## config.mk

```make
export PLATFORM = asap7
export DESIGN_NAME = uart_tx_scheduler
export DESIGN_NICKNAME = d
export VERILOG_FILES = /design/src/rtl/uart_tx_scheduler.sv
export SDC_FILE = /design/constraint.sdc
export NUM_CORES = 1
export LEC_CHECK = 0
export BUFFER_PORTS_ARGS = -buffer_cell BUFx2_ASAP7_75t_R
export CAP_MARGIN = 20
export CORE_UTILIZATION = 38
export CORNER = BC
export CTS_CLUSTER_SIZE = 8
export DETAILED_ROUTE_END_ITERATION = 6
export PLACE_DENSITY = 0.65
export RECOVER_POWER = 100
export SETUP_SLACK_MARGIN = 20.0
export SLEW_MARGIN = 30
export SYNTH_ARGS = -nofsm -noshare
export SYNTH_HDL_FRONTEND = slang
export SYNTH_SLANG_ARGS = --single-unit
```

## constraint.sdc

```tcl
# times in ps, capacitances in fF
create_clock -name clk -period 284 [get_ports clk]
set_clock_uncertainty 15 [all_clocks]
set_input_delay 56.8 -clock clk [delete_from_list [all_inputs] [get_ports clk]]
set_output_delay 56.8 -clock clk [all_outputs]
set_load 1 [all_outputs]
```

## src/rtl/uart_tx_scheduler.sv

```systemverilog
// uart_tx_scheduler: round-robin arbiter over four requesters feeding a single 8-bit UART transmitter
// with optional even/odd parity.
module uart_tx_scheduler #(
    parameter bit PARITY_EN  = 1'b1,
    parameter bit PARITY_ODD = 1'b0
) (
    input  logic       clk,
    input  logic       reset,
    input  logic       baud_tick,
    input  logic [3:0] req,
    input  logic [7:0] data0,
    input  logic [7:0] data1,
    input  logic [7:0] data2,
    input  logic [7:0] data3,
    output logic [3:0] gnt,
    output logic       tx,
    output logic       busy,
    output logic [3:0] done
);
    typedef enum logic [2:0] {IDLE, START, DATA, PARITY, STOP} state_t;

    state_t     state, state_d;
    logic [1:0] rr_ptr, rr_ptr_d, owner, owner_d, win;
    logic [2:0] cnt, cnt_d;
    logic [7:0] shreg, shreg_d, sel_data;
    logic       found, tx_d;

    always_comb begin
        win   = rr_ptr;
        found = 1'b0;
        for (int i = 0; i < 4; i++) begin
            if (!found && req[rr_ptr + 2'(i)]) begin
                win   = rr_ptr + 2'(i);
                found = 1'b1;
            end
        end
        sel_data = win == 2'd0 ? data0 : win == 2'd1 ? data1 : win == 2'd2 ? data2 : data3;
    end

    // gnt and done are combinational; gnt is gated by reset so it cannot pulse while reset is held
    always_comb begin
        state_d  = state;
        cnt_d    = cnt;
        shreg_d  = shreg;
        owner_d  = owner;
        rr_ptr_d = rr_ptr;
        gnt      = '0;
        done     = '0;
        case (state)
            IDLE: if (found && reset) begin
                gnt[win] = 1'b1;
                shreg_d  = sel_data;
                owner_d  = win;
                state_d  = START;
            end
            START: if (baud_tick) begin
                state_d = DATA;
                cnt_d   = 3'd0;
            end
            DATA: if (baud_tick) begin
                if (cnt == 3'd7) state_d = PARITY_EN ? PARITY : STOP;
                else cnt_d = cnt + 3'd1;
            end
            PARITY: if (baud_tick) state_d = STOP;
            STOP: if (baud_tick) begin
                state_d     = IDLE;
                done[owner] = 1'b1;
                rr_ptr_d    = owner + 2'd1;
            end
            default: state_d = IDLE;
        endcase
        tx_d = state_d == START  ? 1'b0 :
               state_d == DATA   ? shreg_d[cnt_d] :
               state_d == PARITY ? (^shreg_d) ^ PARITY_ODD : 1'b1;
    end

    always_ff @(posedge clk or negedge reset) begin
        if (!reset) begin
            state  <= IDLE;
            cnt    <= '0;
            shreg  <= '0;
            owner  <= '0;
            rr_ptr <= '0;
            tx     <= 1'b1;
        end else begin
            state  <= state_d;
            cnt    <= cnt_d;
            shreg  <= shreg_d;
            owner  <= owner_d;
            rr_ptr <= rr_ptr_d;
            tx     <= tx_d;
        end
    end

    assign busy = state != IDLE;
endmodule

```

==> results of run 1 <==
==> area by class of cell <==
class | count | area [um2]
clock buffers | 4 | 0.452
fillers | 361 | 30.3
inverters | 24 | 1.09
multi-input cells | 140 | 15.5
flip-flops and latches | 19 | 7.20
well taps | 58 | 1.69
tie cells | 19 | 0.831
repair buffers | 80 | 6.36
==> state kept, by name, summed over array words and instances, names as in the netlist <==
| register | flops |
|---|---|
| state | 3 |
| tx | 1 |
| rr_ptr | 2 |
| shreg | 8 |
| cnt | 3 |
| owner | 2 |
==> repair_timing <==
item,CTS,global route
setup endpoints to repair,9,8
resized for setup,6,1
setup buffers,4,0
gates cloned,1,0
pin swaps,1,0
==> power breakdown <==
part	internal [mW]	switching [mW]
Combinational	0.405	0.306
Sequential	0.166	0.0328
Clock	0.0380	0.0310
Total	0.609	0.370
==> worst max-delay path by stage <==
stage	start	end	slack, ps	depth (start not counted)
finish	rr_ptr[1]	tx	-12	11
global route	rr_ptr[1]	tx	-17	11
CTS	rr_ptr[1]	tx	-10	11
detailed placement	req[0]	tx	-24	10
global placement	req[0]	tx	-24	10
floorplan	req[2]	tx	-25	12
==> cell usage in the layout, fill, tap and decap left out, types with 2 or more instances in the layout <==
cell / netlist / routed
AND2x2: 7 / 4
AND2x4: 1 / 4
AND3x1: 22 / 22
AND4x1: 2 / 2
AO211x2: 1 / 2
AO21x1: 13 / 12
AO221x1: 8 / 8
AO22x1: 2 / 2
AO32x1: 2 / 2
AOI22x1: 2 / 2
BUFx2: 9 / 59
BUFx3: 6 / 21
BUFx6f: 4 / 3
DFFASRHQNx1: 19 / 19
INVx1: 22 / 22
NAND2x1: 3 / 2
NOR2x1: 9 / 9
OA211x2: 7 / 7
OA21x2: 24 / 24
OAI21x1: 2 / 2
OAI22x1: 2 / 2
OR2x2: 8 / 8
OR3x1: 5 / 5
OR4x1: 3 / 3
TIEHIx1: 1 / 19
XNOR2x1: 3 / 3
XNOR2x2: 4 / 4
==> cell usage after synthesis (2+ instances only) <==
cell	count
AO221x1	8
XNOR2x1	3
BUFx2	9
OA21x2	24
OA211x2	7
OR3x1	5
BUFx6f	4
NOR2x1	9
AND4x1	2
OAI22x1	2
AND3x1	22
XNOR2x2	4
OR4x1	3
BUFx3	6
AO22x1	2
AOI22x1	2
NAND2x1	3
INVx1	22
AO32x1	2
AND2x2	7
OR2x2	8
DFFASRHQNx1	19
AO21x1	13
OAI21x1	2
==> per-layer routing <==
metal  vias up  global-route usage  share of wire
M7           -                   0              0
M6           0                   0              0
M5           0              0.0216          0.025
M4          15              0.0280           0.10
M3          98               0.137           0.47
M2        1110               0.160           0.40
M1         859                   -              -
==> worst max-delay path, delay by kind of cell, from the launching register on <==
kind                   cells  cell delay (ps)
buffers and inverters      2               38
DFF                        1               49
and+or+nand+nor            3               64
AOI/OAI and AO/OA          6              124
==> metrics by stage <==
stage | hold WS, ps | TNS (ps) | total power, mW | instance area (um2)
6_report | 26.3 | -23.7 | 0.979 | 33.2
5_1_grt | 26.8 | -62.7 | 1.02 | 33.2
4_1_cts | 21.1 | -23.4 | 0.994 | 33.4
3_5_place_dp | 34.9 | -24.5 | 0.893 | 31.9
3_3_place_gp | 35.1 | -23.6 | 0.890 | 31.9
2_1_floorplan | 16.0 | -24.9 | 0.812 | 26.1
==> logic make-up after synthesis <==
group	after synthesis	share of synthesized area
AOI/OAI and AO/OA	68	0.315
and+or+nand+nor	63	0.231
buffers and inverters	43	0.114
DFF	19	0.286
xor gates and xnor gates	8	0.0527
other	1	0.00174
==> results.md, run 1 <==
- Reg2Reg Depth: 11
- Syn avg cell area: 0.125 um2
- Drt total wl: 558 um
- R2R Setup Slk: -12 ps
- Minimum clock period: 296 ps
- Period utilization: 1.04
- Vias after detailed routing: 2082
- Predominant post-synthesis flop cell: DFFASRHQNx1
- Largest net degree at the start of global routing: 20
- Tightest Pin Transition: 62.1 ps
- Post-Route Utilization: 0.523
- WP data arrival: 311 ps
- Count of cell types in the netlist: 38
- Fin nets: 326
- Gr usage total: 0.0711
- Max Fclk: 3380 MHz
- Seq/Total Area, Yosys: 0.286
- Top cells by area, synth: DFFASRHQNx1 29%, OA21x2 9.7%, AND3x1 7.6%
- Final hold violations: 0
- Row count: 29
- Power per Cell Area: 29500 mW/mm2
- M4 wire length: 56 um
- Ports: 49
- Die ar.: 103 um2
- Worst-Skew Late Latency: 34 ps
- Synthesized flop and latch total: 19
- Max_slew headroom: 0.806
- CTS buffer count: 3
- Inserted Diodes: 0
- H-tree depth: 1
- Hold WC Path Type: input port to async pin
- M2 WL: 223 um
- Post-synth ARST share: 1.00
- Core area: 63.4 um2
- Area Overhead vs Synth: 31.8%
- GRT overflow: 0
- # placed instances: 335
- Status: complete, but fails checks
- Failing checks: negative setup slack
- First-pass GRT wire length: 935 um
- RSZ-0062 raised after global routing: true
- CTS tree: built
- PortBufs: 48
- Warnings from Yosys: 1
- Via/cell ratio: 6.05
- Post-synthesis cell area: 25.2 um2
- Post-route setup slack: -11.6 ps
- Critical R2R Launch: rr_ptr[1]
- Crit Reg-Reg Endpoint: tx
- Routed WL per cell: 1.62 um
- Longest Clk Path Bufs: 2
- Share of layout cells above drive strength 1: 0.514
- Initial Utilization: 0.397
- Max cap viols: 0
- Startpoint Class: flop
- Slew Viols, Final: 0
- Clock root buffer: BUFx2
- Die X: 10.1 um
- Final Setup Violations: 5
- Pre-CTS setup slack: -24.5 ps
- Crit path kind: flop to flop
- Worst-path fanout max: 16
- Crit-path cells: BUFx6f -> AND2x4 -> AOI211x1 -> BUFx6f -> OA21x2 -> OA211x2 -> OR4x1 -> OA211x2 -> AO32x1 -> OR4x1 -> AO22x2
- TritonRoute pass-1 iters: 3
- Kind of end point of the critical path: flop
- Worst vdd ir: 5.27 mV
- Clock transition at path regs: 24 ps
- Final GP Congestion: 0.523
- Required time of the critical path: 300 ps
- Max stage delay on crit path: 49 ps
- Vias in the first global route: 2047
- ANT nets after route: 0
- CP max-delay cell: DFFASRHQNx1
- Yosys top cell area share: 0.286
- Hold Buf Count CTS: 0
- Post-synthesis cell count: 202
- Remaining DRCs: 0
- HPWL Detailed: 442 um
- Area leader, netlist: DFFASRHQNx1
- CTS Sinks: 19
- 1st-iter DRT viols: 49
- Die outline height: 10.1 um
- WL M3: 263 um
- Leakage power figure: 18.7 nW
- Fin cells: 344
(Power assumes the default switching activity.)
==> run 2: changes to the inputs <==
==> constraint.sdc (replaced) <==
# times in ps, capacitances in fF
create_clock -name clk -period 284 [get_ports clk]
set_clock_uncertainty 15 [all_clocks]
set_input_delay 71 -clock clk [delete_from_list [all_inputs] [get_ports clk]]
set_output_delay 71 -clock clk [all_outputs]
set_load 1 [all_outputs]
==> results.md, run 2 (synthesis gave the netlist of run 1 again) <==
- Design area: 34.4 um2
- CP max-delay cell: DFFASRHQNx1
- Longest Clk Path Bufs: 2
- Area Overhead vs Synth: 36.7%
- Grt M3 use: 0.142
- Placed Area: 32.4 um2
- Period utilization: 1.04
- Fin cells: 353
- PortBufs: 48
- WP data arrival: 208 ps
- Die ar.: 103 um2
- Crit-path cells: BUFx6f -> INVx3 -> BUFx6f -> AOI22x1 -> OA222x2 -> AND2x4 -> BUFx6f -> AND2x4 -> BUFx6f
- # placed instances: 338
- Commonest non-fill, non-tap cells in the layout: 48 x BUFx2, 37 x BUFx3, 24 x OA21x2
- Drt total wl: 561 um
- Via/cell ratio: 6.13
- Ports: 49
- Share of layout cells above drive strength 1: 0.529
- Hold Buf Count CTS: 0
- Max Fclk: 3400 MHz
- R2R Setup Slk: -9 ps
- First-pass GRT wire length: 926 um
- Required time of the critical path: 198 ps
- Final hold violations: 0
- TritonRoute pass-1 iters: 2
- Commonest non-fill, non-tap cell in the layout: BUFx2
- Worst vdd ir: 7.04 mV
- Biggest register: shreg
- Vias in the first global route: 2064
- 1st-iter DRT viols: 30
- Final Setup Violations: 5
- Power per Cell Area: 30100 mW/mm2
- RSZ-0062 raised after global routing: true
- Routed WL per cell: 1.59 um
- Die outline height: 10.1 um
- Inserted Diodes: 0
- Remaining DRCs: 0
- Max cap viols: 0
- Largest register FFs: 8
- Minimum clock period: 294 ps
- Worst path most repeated cell: BUFx6f
- Largest regs: shreg x8, cnt x3, state x3
- Leakage power figure: 20.3 nW
- Vias after detailed routing: 2165
- GRT overflow: 0
- CTS Sinks: 19
- Kind of end point of the critical path: output port
- Max_slew headroom: 0.797
- Start point of the critical path: rr_ptr[1]
- Core area: 63.4 um2
- H-tree depth: 1
- Critical R2R Launch: rr_ptr[1]
- Clock transition at path regs: 25 ps
- Initial Utilization: 0.397
- Max stage delay on crit path: 47 ps
- M2 GRT Util: 0.151
- Status: complete, but fails checks
- Slew Viols, Final: 0
- Fillcell total: 382
- ANT nets after route: 0
- Gr busiest metal: M2
- GRT M4 Usage: 0.0280
- Gr usage total: 0.0696
- Largest net degree at the start of global routing: 20
- Post-route setup slack: -10.1 ps
- Worst-path fanout max: 6
- Clock root buffer: BUFx2
- Row count: 29
- Hold WC Path Type: input port to async pin
- CTS buffer count: 3
- Startpoint Class: flop
- CTS tree: built
- Die X: 10.1 um
- Worst-Skew Late Latency: 34 ps
- Crit path kind: flop to output port
- HPWL Detailed: 453 um
- Pre-CTS setup slack: -38.3 ps
- Tightest Pin Transition: 65.0 ps
- Fin nets: 335
- Failing checks: negative setup slack
- Final GP Congestion: 0.519
[run 2: cell types whose count changed in the layout (fill, tap and decap cells not counted), sizes merged]
cell	before	now
AO211	2	1
BUF	84	94
[run 2: area by class of cell]
type | count | area [um2] | area share
multi-input combinational | 139 | 15.4 | 0.448
tap | 58 | 1.69 | 0.0492
timing repair buffer | 90 | 7.65 | 0.223
sequential | 19 | 7.20 | 0.209
inverter | 24 | 1.15 | 0.0335
clock buffer | 4 | 0.452 | 0.0131
tie | 19 | 0.831 | 0.0242
[run 2: per-stage QoR]
stage / power, mW / hold slack [ps] / util / setup TNS (ps)
floorplan: 0.819 / 30.2 / - / -39.1
global placement: 0.906 / 40.4 / 0.510 / -111
detailed placement: 0.908 / 39.6 / 0.510 / -111
finish: 1.04 / 40.0 / 0.542 / -27.6
global route: 1.07 / 40.5 / 0.542 / -53.8
CTS: 1.03 / 35.1 / 0.540 / -25.1
[run 2: repair_timing]
| action | 4_1_cts | 5_1_grt |
|---|---|---|
| setup buffers | 8 | 3 |
| setup endpoints to repair | 9 | 9 |
| resized for setup | 19 | 6 |
| pin swaps | 10 | 4 |
[run 2: final timing paths]
path / endpoint / cells after the start
worst max register to register: tx / 11
worst min-delay path: shreg[1] / 2
max in group asynchronous: tx / 2
worst max-delay path: gnt[1] / 9
min in group clk: shreg[5] / 2
worst min register to register: shreg[5] / 2
[run 2: where the power goes]
part	total, mW	switching, mW	internal, mW
registers	0.202	0.0356	0.166
logic	0.765	0.319	0.446
clock network	0.0702	0.0321	0.0381
total	1.04	0.386	0.650
[run 2: worst max-delay path, delay by kind of cell (launching register included)]
kind            cells  cell delay (ps)
flops               1               47
compound gates      2               38
simple gates        2               28
buf+inv             5               58
[run 2: metal layers]
metal | share of wire | wire, um | up-vias
M1 | - | - | 875
M3 | 0.48 | 270 | 128
M5 | 0.018 | 10 | 0
M6 | 0 | 0 | 0
M2 | 0.40 | 222 | 1150
M4 | 0.11 | 59 | 12
M7 | 0 | 0 | -
